===== src/rtl/icache_refill_master_pkg.sv =====
// Shared AHB-lite and refill definitions for the I-cache refill path.
package icache_refill_master_pkg;

  localparam int unsigned WORD_W     = 32;
  localparam int unsigned LINE_WORDS = 4;
  localparam logic [2:0]  HSIZE_WORD = 3'b010;

  // AHB-lite transfer types
  typedef enum logic [1:0] {
    TRANS_IDLE   = 2'b00,
    TRANS_BUSY   = 2'b01,
    TRANS_NONSEQ = 2'b10,
    TRANS_SEQ    = 2'b11
  } trans_types_e;

  // AHB-lite burst types
  typedef enum logic [2:0] {
    BURST_SINGLE = 3'b000,
    BURST_INCR   = 3'b001,
    BURST_WRAP4  = 3'b010,
    BURST_INCR4  = 3'b011,
    BURST_WRAP8  = 3'b100,
    BURST_INCR8  = 3'b101,
    BURST_WRAP16 = 3'b110,
    BURST_INCR16 = 3'b111
  } burst_types_e;

  // Refill sequencer states
  typedef enum logic [2:0] {
    RS_IDLE  = 3'd0,
    RS_ADDR  = 3'd1,
    RS_BURST = 3'd2,
    RS_DRAIN = 3'd3,
    RS_DONE  = 3'd4
  } refill_state_t;

  // Word slot within a line for beat k of a burst starting at word crit.
  function automatic logic [1:0] wrap_idx(input logic [1:0] crit, input logic [1:0] beat);
    return crit + beat;
  endfunction

endpackage


===== src/rtl/icache_wrap_addr_gen.sv =====
// Combinational WRAP4 word-address generator: line base + critical index + beat.
module icache_wrap_addr_gen
  import icache_refill_master_pkg::*;
#(
  parameter int unsigned ADDR_W = 32
) (
  input  logic [ADDR_W-5:0] line_base,
  input  logic [1:0]        crit_idx,
  input  logic [1:0]        beat,
  output logic [ADDR_W-1:0] word_addr_c
);

  // Wrapped word address; the line base never increments.
  always_comb begin
    word_addr_c = {line_base, wrap_idx(crit_idx, beat), 2'b00};
  end

endmodule


===== src/rtl/icache_refill_master.sv =====
// AHB-lite refill master: one WRAP4 read burst per line miss, critical word first.
// Optional build macro REFILL_ERR_EN adds hresp and ERROR-terminated fills.
module icache_refill_master
  import icache_refill_master_pkg::*;
#(
  parameter int unsigned LINE_BITS = 128,
  parameter int unsigned ADDR_W    = 32
) (
  input  logic                 hclk,
  input  logic                 hrstn,
  input  logic                 req_valid,
  output logic                 req_ready,
  input  logic [ADDR_W-1:0]    req_addr,
  output logic                 crit_valid,
  output logic [WORD_W-1:0]    crit_data,
  output logic                 fill_valid,
  output logic [ADDR_W-1:0]    fill_addr,
  output logic [LINE_BITS-1:0] fill_line,
  output logic                 fill_err,
  output logic [ADDR_W-1:0]    haddr,
  output logic [1:0]           htrans,
  output logic [2:0]           hburst,
  output logic [2:0]           hsize,
  output logic                 hwrite,
  input  logic                 hready,
  input  logic [WORD_W-1:0]    hrdata
`ifdef REFILL_ERR_EN
  ,
  input  logic                 hresp
`endif
);

  refill_state_t  state_q, state_n;
  logic [1:0]     acnt_q, acnt_n;
  logic [1:0]     dcnt_q, dcnt_n;
  logic           err_q, err_n;
  logic [ADDR_W-5:0] base_q, base_n;
  logic [1:0]     crit_idx_q, crit_idx_n;
  trans_types_e   htrans_q, htrans_n;
  logic           req_ready_n;
  logic           crit_valid_n;
  logic [WORD_W-1:0] crit_data_n;
  logic           fill_valid_n;
  logic           fill_err_n;
  logic [ADDR_W-1:0] fill_addr_n;
  logic [LINE_BITS-1:0] fill_line_n;
  logic           capture;
  logic           finish;
  logic [1:0]     slot;
  logic [ADDR_W-1:0] haddr_c;
  logic           resp_err;

`ifdef REFILL_ERR_EN
  assign resp_err = hresp;
`else
  assign resp_err = 1'b0;
`endif

  assign hburst = BURST_WRAP4;
  assign hsize  = HSIZE_WORD;
  assign hwrite = 1'b0;
  assign htrans = htrans_q;
  assign slot   = wrap_idx(crit_idx_q, dcnt_q);

  // Address for the next address phase, from next-state counters.
  icache_wrap_addr_gen #(
    .ADDR_W (ADDR_W)
  ) u_addr_gen (
    .line_base   (base_n),
    .crit_idx    (crit_idx_n),
    .beat        (acnt_n),
    .word_addr_c (haddr_c)
  );

  // Next-state, bus control and data capture.
  always_comb begin
    state_n      = state_q;
    acnt_n       = acnt_q;
    dcnt_n       = dcnt_q;
    err_n        = err_q;
    base_n       = base_q;
    crit_idx_n   = crit_idx_q;
    htrans_n     = TRANS_IDLE;
    req_ready_n  = 1'b0;
    crit_valid_n = 1'b0;
    crit_data_n  = crit_data;
    fill_valid_n = 1'b0;
    fill_err_n   = fill_err;
    fill_addr_n  = fill_addr;
    fill_line_n  = fill_line;
    capture      = 1'b0;
    finish       = 1'b0;

    case (state_q)
      RS_IDLE: begin
        req_ready_n = 1'b1;
        if (req_valid) begin
          base_n      = req_addr[ADDR_W-1:4];
          crit_idx_n  = req_addr[3:2];
          acnt_n      = 2'd0;
          dcnt_n      = 2'd0;
          err_n       = 1'b0;
          fill_err_n  = 1'b0;
          htrans_n    = TRANS_NONSEQ;
          req_ready_n = 1'b0;
          state_n     = RS_ADDR;
        end
      end
      RS_ADDR: begin
        htrans_n = TRANS_NONSEQ;
        if (hready) begin
          acnt_n   = 2'd1;
          htrans_n = TRANS_SEQ;
          state_n  = RS_BURST;
        end
      end
      RS_BURST: begin
        htrans_n = TRANS_SEQ;
        if (resp_err && !hready) begin
          // First ERROR cycle: cancel the remaining beats from the next cycle.
          err_n    = 1'b1;
          htrans_n = TRANS_IDLE;
          state_n  = RS_DRAIN;
        end else if (hready) begin
          if (resp_err) begin
            finish = 1'b1;
          end else begin
            capture = 1'b1;
            if (acnt_q == 2'd3) begin
              htrans_n = TRANS_IDLE;
              state_n  = RS_DRAIN;
            end else begin
              acnt_n = acnt_q + 2'd1;
            end
          end
        end
      end
      RS_DRAIN: begin
        if (resp_err && !hready) begin
          err_n = 1'b1;
        end else if (hready) begin
          capture = !(resp_err || err_q);
          finish  = 1'b1;
        end
      end
      RS_DONE: begin
        req_ready_n = 1'b1;
        state_n     = RS_IDLE;
      end
      default: begin
        state_n = RS_IDLE;
      end
    endcase

    // Store the beat in its address-ordered slot; the first beat is the critical word.
    if (capture) begin
      fill_line_n[{slot, 5'b00000} +: WORD_W] = hrdata;
      dcnt_n = dcnt_q + 2'd1;
      if (dcnt_q == 2'd0) begin
        crit_data_n  = hrdata;
        crit_valid_n = 1'b1;
      end
    end

    // Last data phase (or second ERROR cycle) closes the line.
    if (finish) begin
      htrans_n     = TRANS_IDLE;
      fill_valid_n = 1'b1;
      fill_err_n   = err_q | resp_err;
      fill_addr_n  = {base_q, 4'b0000};
      state_n      = RS_DONE;
    end
  end

  // FSM state register.
  always_ff @(posedge hclk or negedge hrstn) begin
    if (!hrstn) begin
      state_q <= RS_IDLE;
    end else begin
      state_q <= state_n;
    end
  end

  // Datapath and registered outputs.
  always_ff @(posedge hclk or negedge hrstn) begin
    if (!hrstn) begin
      acnt_q     <= 2'd0;
      dcnt_q     <= 2'd0;
      err_q      <= 1'b0;
      base_q     <= '0;
      crit_idx_q <= 2'd0;
      htrans_q   <= TRANS_IDLE;
      haddr      <= '0;
      req_ready  <= 1'b1;
      crit_valid <= 1'b0;
      crit_data  <= '0;
      fill_valid <= 1'b0;
      fill_err   <= 1'b0;
      fill_addr  <= '0;
      fill_line  <= '0;
    end else begin
      acnt_q     <= acnt_n;
      dcnt_q     <= dcnt_n;
      err_q      <= err_n;
      base_q     <= base_n;
      crit_idx_q <= crit_idx_n;
      htrans_q   <= htrans_n;
      if (htrans_n != TRANS_IDLE) begin
        haddr <= haddr_c;
      end
      req_ready  <= req_ready_n;
      crit_valid <= crit_valid_n;
      crit_data  <= crit_data_n;
      fill_valid <= fill_valid_n;
      fill_err   <= fill_err_n;
      fill_addr  <= fill_addr_n;
      fill_line  <= fill_line_n;
    end
  end

endmodule


===== config.mk =====
export PLATFORM = asap7
export DESIGN_NAME = icache_refill_master
export DESIGN_NICKNAME = d
export VERILOG_FILES = /design/src/rtl/icache_refill_master_pkg.sv /design/src/rtl/icache_wrap_addr_gen.sv /design/src/rtl/icache_refill_master.sv
export SDC_FILE = /design/constraint.sdc
export NUM_CORES = 1
export LEC_CHECK = 0
export BUFFER_PORTS_ARGS = -buffer_cell BUFx2_ASAP7_75t_R
export CAP_MARGIN = 25
export CORE_MARGIN = 1
export CORE_UTILIZATION = 55
export CORNER = WC
export DETAILED_ROUTE_END_ITERATION = 7
export PLACE_DENSITY = 0.79
export SYNTH_ARGS = -nofsm -noshare
export SYNTH_HDL_FRONTEND = slang
export SYNTH_SLANG_ARGS = --single-unit
export TNS_END_PERCENT = 20

===== constraint.sdc =====
# times in ps, capacitances in fF
create_clock -name hclk -period 730 [get_ports hclk]
set_input_delay 146 -clock hclk [delete_from_list [all_inputs] [get_ports hclk]]
set_output_delay 146 -clock hclk [all_outputs]
set_load 2 [all_outputs]

==> results of run 1 <==
final timing paths:
check | from | end | slack, ps | cells past startpoint
min reg2reg | fill_line[111]$_DFFE_PN0P_ | fill_line[111]$_DFFE_PN0P_ | 85 | 1
max | state_q[2]$_DFFE_PN0P_ | fill_line[110]$_DFFE_PN0P_ | 163 | 6
max reg2reg | state_q[2]$_DFFE_PN0P_ | fill_line[110]$_DFFE_PN0P_ | 163 | 6
min in group hclk | req_addr[20] | base_q[16]$_DFF_PN0_ | 30 | 2
max in group asynchronous | hrstn | haddr[29]$_DFFE_PN0P_ | 494 | 2
min | hrstn | fill_line[20]$_DFFE_PN0P_ | 6 | 1
cells by family (layout without fill, tap and decap cells):
family          count (synthesis)  in the layout  synth area share [%]
flops                         260            260                 59.40
simple gates                  277            277                 14.67
other cells                     2            274               0.05272
buf+inv                       310            602                 9.577
xor+xnor                        6              6                0.5887
compound gates                264            264                 15.71
layout make-up:
cell class / instances / area (sq um) / share of cell area (%)
Sequential cell: 260 / 98.56 / 47.31
Multi-Input combinational cell: 547 / 51.42 / 24.68
Timing Repair Buffer: 305 / 23.02 / 11.05
Tie cell: 274 / 11.98 / 5.752
Inverter: 239 / 10.50 / 5.038
Clock buffer: 57 / 9.054 / 4.346
Tap cell: 128 / 3.732 / 1.791
Clock inverter: 1 / 0.07290 / 0.03499
state kept, by name, indices dropped and copies added, names as in the netlist:
signal,flops
req_ready,1
state_q,3
fill_valid,1
base_q,28
dcnt_q,2
crit_valid,1
acnt_q,2
crit_idx_q,2
haddr,30
crit_data,32
fill_addr,28
htrans,2
fill_line,128
worst max-delay path: stages, from the launching register on:
cell	delay [ps]
DFFASRHQNx1	124
INVx1	52
OR3x1	78
OR3x1	114
BUFx6f	79
NAND2x1	33
OA21x2	36
power groups by stage:
stage	Sequential, mW	Clock (mW)	Combinational [mW]
6_report	0.681	0.298	0.811
5_1_grt	0.690	0.312	0.853
4_1_cts	0.681	0.300	0.816
3_5_place_dp	0.687	0	0.811
3_3_place_gp	0.684	0	0.801
2_1_floorplan	0.672	0	0.612
stage by stage:
| step | hold slack, ps | worst slack, ps | std cells | utilization, % | area (sq um) |
|---|---|---|---|---|---|
| CTS | 11.32 | 174.4 | 1811 | 69.56 | 208.3 |
| finish | 5.715 | 162.6 | 1811 | 69.56 | 208.3 |
| global placement | 84.86 | 153.6 | 1753 | 66.51 | 199.2 |
| detailed placement | 85.32 | 146.5 | 1753 | 66.51 | 199.2 |
| floorplan | 80.72 | 250.8 | 1391 | - | 177.8 |
| global route | 0.5170 | 149.8 | 1811 | 69.56 | 208.3 |
routing by layer:
layer / GRT usage, % / vias up
M3: 21.85 / 831
M4: 5.223 / 178
M5: 2.938 / 0
M2: 25.01 / 6099
M6: 0 / 0
M7: 0 / -
M1: - / 4165
cell usage in the layout (no fill, tap or decap), drive strengths merged:
master	instances
OA21	187
OR3	9
AOI21	1
AO32	1
AND4	1
OA211	4
AO221	1
TIELO	12
AND2	34
XNOR2	3
XOR2	3
OR2	5
AND3	7
INV	240
TIEHI	262
NAND2	180
AO21	70
OR4	1
BUF	362
NOR2	39
OR5	1
DFFASRHQN	260
==> metrics, run 1 <==
vias in the first global route=10,620; port buffer count=288; clk root buf=BUFx4; maximum root-to-sink buffer count=3; min cycle time layout=567.4 ps; share of power burned in registers=38.0%; crit path launch type=flop; Num CTS Buffers=31; FMAX=1762 MHz; Seq/Total Area, Yosys=59.40%; Final #Nets=1,726; width of the die=19.37 um; distinct cell type count after synthesis=29; CP required=844 ps; switching fraction of total power=34.04%; Hold Buf Count CTS=0; Max Cap Viol=0; HPWL Detailed=2479 um; row cnt=64; antenna-violating nets left=0; WP data arrival=681 ps; TritonCTS Sinks=260; Vias/cell=6.225; pin count of the biggest net entering global routing=84; Tot Pwr=1.790 mW; max-slew violation count=0; Synth Area per Inst=0.1483 sq um; Yosys reg bits=260; WL M2=1158 um; die area=375.2 sq um; Crit Path Category=flop to flop; fraction of layout cells with a size suffix above 1=35.89%; core footprint=299.5 sq um; VDD IR max=3.074 mV; DR vias=11,270; top cell type's share of synthesized area=59.40%; M3 routed WL=1603 um; setup bufs post-CTS=0; grt total ovfl=0; top cells by area, synth=DFFASRHQNx1, OA21x2, NAND2x1; DRC viols=0; # fillers=1,532; DR top layer=M5; main flop type after synthesis=DFFASRHQNx1; first-pass detailed-route iteration total=3; area grow syn2layout=25.56%; most frequent cell after synthesis=DFFASRHQNx1; Synth Warn #=1; Clock Latency Late Sink=151 ps; clock transition at the registers of the reported paths=25 ps; Comb power frac=45.3%; commonest cells in the netlist=DFFASRHQNx1, INVx1, OA21x2; Leakage Power=1840 nW; Ports=305; ant diodes=0; crit path capture type=flop; skew final=12.78 ps; Clock Power Share=16.7%; Cell Area, Synth=165.9 sq um; Routed M4 length=544 um; fraction of registers with async set/reset=100.0%; Hold Path Class=primary input to asynchronous set/reset pin; Overall Global Routing Usage=11.10%; Hold Fails Final Rpt=0; area leader, netlist=DFFASRHQNx1; PwrDens=8594 mW/mm^2; outcome=finished, final reports clean; Setup Viol. Count Final=0; Starting Density=55.40%; CTS-repair resized insts=0; period utilization=77.73%; Slew HR=21.16%; drt total wl=3473 um; die height=19.37 um; DR iter-0 viols=237; H-tree levels=1; switching power=609.5 uW; gpl congestion=0.5451; first-pass GRT wire length=5420 um; Cells after Synth=1,119; Worst-Margin Slew=252.3 ps; CTS tree=done; P_int=1.179 mW; per-cell routed wire length=1.918 um; CP max FO=37; RSZ-0062 raised after global routing=no; Setup TNS Final=0 ps
Power figures use the tool's default switching activity.
==> inputs of run 2 (changes only) <==
==> constraint.sdc (replaced) <==
# times in ps, capacitances in fF
create_clock -name hclk -period 550 [get_ports hclk]
set_input_delay 110 -clock hclk [delete_from_list [all_inputs] [get_ports hclk]]
set_output_delay 110 -clock hclk [all_outputs]
set_load 2 [all_outputs]
==> metrics, run 2 (same netlist as run 1, synthesis figures left out) <==
# fillers=1,554 (was 1,532); core footprint=299.5 sq um (unchanged); RSZ-0062 raised after global routing=no (unchanged); Starting Density=55.40% (unchanged); die height=19.37 um (unchanged); width of the die=19.37 um (unchanged); DRC viols=0 (unchanged); DR vias=11,640 (was 11,270); HPWL Detailed=2498 um (was 2479 um); Reg area=98.56 sq um (unchanged); max-slew violation count=0 (unchanged); Slew HR=34.03% (was 21.16%); R2R depth=7 (was 6); per-cell routed wire length=1.870 um (was 1.918 um); critical path depth=7 (was 6); CTS-repair resized insts=0 (unchanged); min cycle time layout=512.5 ps (was 567.4 ps); crit path capture type=flop (unchanged); H-tree levels=1 (unchanged); Cell Chain, Critical Path=INVx3 -> OR4x1 -> BUFx6f -> NAND2x1 -> OA21x2 -> AND2x2 -> AO21x1 (was INVx1 -> OR3x1 -> OR3x1 -> BUFx6f -> NAND2x1 -> OA21x2); Setup TNS Final=0 ps (unchanged); TritonCTS Sinks=260 (unchanged); crit path launch type=flop (unchanged); Hold Buf Count CTS=62 (was 0); Worst-Margin Slew=211.1 ps (was 252.3 ps); drt total wl=3522 um (was 3473 um); Slowest-stage cell, CP=DFFASRHQNx1 (unchanged); die area=375.2 sq um (unchanged); Vias/cell=6.182 (was 6.225); multi-input combinational cell area=51.42 sq um (unchanged); Worst Path Buf+Inv=2 (unchanged); port buffer count=288 (unchanged); ant diodes=0 (unchanged); clock transition at the registers of the reported paths=25 ps (about the same); first-pass GRT wire length=5531 um (was 5420 um); Num CTS Buffers=31 (unchanged); first-pass detailed-route iteration total=4 (was 3); Top Registers=fill_line (128), crit_data (32), haddr (30) (unchanged); CTS tree=done (unchanged); fraction of layout cells with a size suffix above 1=38.52% (was 35.89%); setup bufs post-CTS=0 (unchanged); Largest register FFs=128 (unchanged); Reg with most FFs=fill_line (unchanged); Setup Viol. Count Final=0 (unchanged); Ports=305 (unchanged); pin count of the biggest net entering global routing=76 (was 84); area grow syn2layout=28.64% (was 25.56%); antenna-violating nets left=0 (unchanged); Hold Fails Final Rpt=0 (unchanged); Max stage delay on crit path=132 ps (was 124 ps); WP data arrival=627 ps (was 681 ps); CP required=665 ps (was 844 ps); DR iter-0 viols=345 (was 237); CP max FO=50 (was 37); Max Cap Viol=0 (unchanged); Leakage Power=1906 nW (was 1840 nW); Crit path max-delay family=simple AND/OR/NAND/NOR gates (unchanged); VDD IR max=4.024 mV (was 3.074 mV); PwrDens=11,120 mW/mm^2 (was 8594 mW/mm^2); clk root buf=BUFx4 (unchanged); Overall Global Routing Usage=11.29% (was 11.10%); Crit Path Category=flop to flop (unchanged); commonest non-fill, non-tap cell in the layout=BUFx2 (unchanged); most frequent cells in the layout=BUFx2, TIEHIx1, DFFASRHQNx1 (unchanged); period utilization=93.19% (was 77.73%); row cnt=64 (unchanged); Clock Latency Late Sink=151 ps (about the same); gpl congestion=0.5414 (was 0.5451); outcome=finished, final reports clean (unchanged); Final #Nets=1,800 (was 1,726); Core Util, Final=71.27% (was 69.56%); vias in the first global route=10,880 (was 10,620); skew final=13.32 ps (was 12.78 ps); grt total ovfl=0 (unchanged); Hold Path Class=primary input to flop (was primary input to asynchronous set/reset pin); Worst Hold Depth=3; FMAX=1951 MHz (was 1762 MHz); maximum root-to-sink buffer count=3 (unchanged)
[run 2: path summary, 6_finish.rpt]
path                                              end                  startpoint  slack (ps)
max                             haddr[25]$_DFFE_PN0P_      state_q[0]$_DFFE_PN0P_          37
min                               req_ready$_DFF_PN1_                   req_valid          10
max reg2reg                     haddr[25]$_DFFE_PN0P_      state_q[0]$_DFFE_PN0P_          37
min reg2reg                fill_line[111]$_DFFE_PN0P_  fill_line[111]$_DFFE_PN0P_          87
max in group asynchronous  fill_line[120]$_DFFE_PN0P_                       hrstn         339
min in group asynchronous   crit_data[19]$_DFFE_PN0P_                       hrstn          19
[run 2: power by group]
group	internal (mW)	switching (mW)	total, mW
clock	0.234	0.150	0.384
sequential	0.768	0.132	0.901
combinational	0.560	0.528	1.09
total	1.56	0.810	2.37
[run 2: area by class of cell]
cell class | instances | share of cell area [%]
well taps | 128 | 1.749
flip-flops and latches | 260 | 46.17
repair buffers | 379 | 13.34
tie cells | 274 | 5.614
inverters | 239 | 4.918
multi-input cells | 547 | 24.09
clock inverters | 2 | 0.07513
clock buffers | 54 | 4.043
[run 2: worst register-to-register path, stage delays in order (launching register included)]
cell and delay [ps]:
DFFASRHQNx1 132, INVx3 39, OR4x1 89, BUFx6f 68, NAND2x1 56, OA21x2 40
AND2x2 30, AO21x1 24
[run 2: routing by layer]
metal	global-route usage, %	vias to the layer above	routed length, um
M2	26.17	6243	1171
M3	21.89	898	1633
M4	5.244	188	560
M5	2.762	0	156
M6	0	0	0
M1	-	4311	-
M7	0	-	0
[run 2: per-stage QoR]
step                std cells  instance area [sq um]  setup WS, ps  hold WS, ps  power (mW)
finish                   1883                  213.5         37.47        10.46       2.375
detailed placement       1762                  199.9         50.43        87.00       1.991
global route             1883                  213.5         24.64        2.812       2.462
global placement         1762                  199.9         55.78        85.17       1.974
floorplan                1391                  177.8         77.67        67.16       1.703
CTS                      1880                  213.2         44.82        1.420       2.382
==> inputs of run 3 (changes only) <==
--- a/config.mk
+++ b/config.mk
@@ -6,12 +6,12 @@
 export NUM_CORES = 1
 export LEC_CHECK = 0
 export BUFFER_PORTS_ARGS = -buffer_cell BUFx2_ASAP7_75t_R
-export CAP_MARGIN = 25
+export CAP_MARGIN = 20
 export CORE_MARGIN = 1
-export CORE_UTILIZATION = 55
+export CORE_UTILIZATION = 25
 export CORNER = WC
 export DETAILED_ROUTE_END_ITERATION = 7
-export PLACE_DENSITY = 0.79
+export PLACE_DENSITY = 0.42
 export SYNTH_ARGS = -nofsm -noshare
 export SYNTH_HDL_FRONTEND = slang
 export SYNTH_SLANG_ARGS = --single-unit
==> metrics, run 3 (same netlist as run 1, synthesis figures left out) <==
outcome=finished with violations (was finished, final reports clean); failing checks=negative hold slack; Num CTS Buffers=18 (was 31); M3 routed WL=1763 um (was 1633 um); Hold WS=-0.09366 ps (was 10.46 ps); # fillers=3,249 (was 1,554); Overall Global Routing Usage=6.366% (was 11.29%); most frequent cells in the layout=BUFx2, TIEHIx1, DFFASRHQNx1 (unchanged); VDD IR max=2.403 mV (was 4.024 mV); crit path launch type=flop (unchanged); period utilization=92.62% (was 93.19%); DR vias=11,250 (was 11,640); Placed Instances=1,885 (was 1,762); Vias/cell=5.878 (was 6.182); crit path capture type=flop (unchanged); row cnt=95 (was 64); per-cell routed wire length=2.181 um (was 1.870 um); vias in the first global route=10,460 (was 10,880); max-slew violation count=0 (unchanged); fraction of layout cells with a size suffix above 1=35.62% (was 38.52%); CP max FO=10 (was 50); worst setup margin=40.59 ps (was 37.47 ps); Max Cap Viol=0 (unchanged); Layout Cells excl Fill=1,914 (was 1,883); ant diodes=0 (unchanged); die height=27.76 um (was 19.37 um); Ports=305 (unchanged); port buffer count=288 (unchanged); Final #Nets=1,735 (was 1,800); FMAX=1963 MHz (was 1951 MHz); clk root buf=BUFx8 (was BUFx4); Top Registers=fill_line (128), crit_data (32), haddr (30) (unchanged); min cycle time layout=509.4 ps (was 512.5 ps); die area=770.8 sq um (was 375.2 sq um); core footprint=659.3 sq um (was 299.5 sq um); WL M2=1840 um (was 1171 um); Routed M4 length=419 um (was 560 um); Hold Buf Count CTS=0 (was 62); Worst-Margin Slew=205.3 ps (was 211.1 ps); DRC viols=0 (unchanged); antenna-violating nets left=0 (unchanged); grt total ovfl=0 (unchanged); clock transition at the registers of the reported paths=22 ps (was 25 ps); RSZ-0062 raised after global routing=no (unchanged); drt total wl=4175 um (was 3522 um); commonest non-fill, non-tap cell in the layout=BUFx2 (unchanged); maximum root-to-sink buffer count=3 (unchanged); Hold Path Class=primary input to asynchronous set/reset pin (was primary input to flop); width of the die=27.76 um (was 19.37 um); first-pass detailed-route iteration total=4 (unchanged); WP data arrival=604 ps (was 627 ps); Post-DP Area=204.2 sq um (was 199.9 sq um); post-route cell area=211.6 sq um (was 213.5 sq um); H-tree levels=1 (unchanged); Reg with most FFs=fill_line (unchanged); Clock Latency Late Sink=128 ps (was 151 ps); Setup Viol. Count Final=0 (unchanged); Hold Fails Final Rpt=1 (was 0); Leakage Power=1857 nW (was 1906 nW); CTS tree=done (unchanged); TritonCTS Sinks=260 (unchanged); first-pass GRT wire length=6202 um (was 5531 um); CTS-repair resized insts=0 (unchanged); setup bufs post-CTS=0 (unchanged); pre-CTS WS=32.48 ps (was 50.43 ps); pin count of the biggest net entering global routing=82 (was 76); PwrDens=11,180 mW/mm^2 (was 11,120 mW/mm^2); Crit Path Category=flop to flop (unchanged); skew final=15.05 ps (was 13.32 ps); HPWL Detailed=2953 um (was 2498 um); Core Util, Final=32.10% (was 71.27%); Slew HR=35.85% (was 34.03%); Largest register FFs=128 (unchanged); CP required=645 ps (was 665 ps); gpl congestion=0.5463 (was 0.5414); DR iter-0 viols=198 (was 345); area grow syn2layout=27.55% (was 28.64%); Starting Density=25.17% (was 55.40%); Setup TNS Final=0 ps (unchanged)
==> run 3: cell count changes in the layout (fill, tap and decap cells not counted), sizes merged <==
| cell | delta |
|---|---|
| BUF | -80 |
| CKINVDC | +1 |
==> run 3: worst paths after layout <==
| kind | depth (start not counted) | startpoint | end | slack (ps) |
|---|---|---|---|---|
| setup reg to reg | 6 | state_q[0]$_DFFE_PN0P_ | haddr[2]$_DFFE_PN0P_ | 41 |
| max in group asynchronous | 2 | hrstn | fill_addr[27]$_DFFE_PN0P_ | 358 |
| min in group hclk | 2 | req_addr[19] | base_q[15]$_DFF_PN0_ | 17 |
| hold reg to reg | 1 | fill_line[111]$_DFFE_PN0P_ | fill_line[111]$_DFFE_PN0P_ | 86 |
| hold / removal | 1 | hrstn | haddr[9]$_DFFE_PN0P_ | -0.09 |
| setup / recovery | 6 | state_q[0]$_DFFE_PN0P_ | haddr[2]$_DFFE_PN0P_ | 41 |
==> run 3: worst max-delay path, stage by stage, from the launching register on <==
cell and delay [ps]:
DFFASRHQNx1 114, INVx3 33, OR4x1 117, OA211x2 92
OR2x2 41, XOR2x2 50, AO21x2 30
==> run 3: area by class of cell <==
type	instances	area (sq um)	share of cell area [%]
clock inverter	3	0.5540	0.2618
tap	238	6.940	3.279
tie	274	11.98	5.663
multi-input combinational	547	51.42	24.30
timing repair buffer	327	24.79	11.71
inverter	239	10.50	4.960
sequential	260	98.56	46.57
clock buffer	26	6.896	3.258
==> run 3: routing by layer <==
layer	track usage (%)	vias to the layer above	part of all wire [%]
M7	0	-	0
M4	2.667	162	10
M5	1.437	0	3.6
M1	-	4167	-
M2	15.99	6370	44
M6	0	0	0
M3	11.44	551	42
==> run 3: power breakdown <==
group | total [mW] | switching, mW | internal [mW]
Sequential | 0.898 | 0.128 | 0.769
Combinational | 1.10 | 0.534 | 0.562
Clock | 0.372 | 0.163 | 0.209
==> run 3: stage by stage <==
step | hold slack [ps] | power, mW
4_1_cts | 3.592 | 2.400
3_3_place_gp | 84.87 | 2.016
3_5_place_dp | 86.83 | 2.018
2_1_floorplan | 67.16 | 1.703
6_report | -0.09366 | 2.367
5_1_grt | 5.142 | 2.476
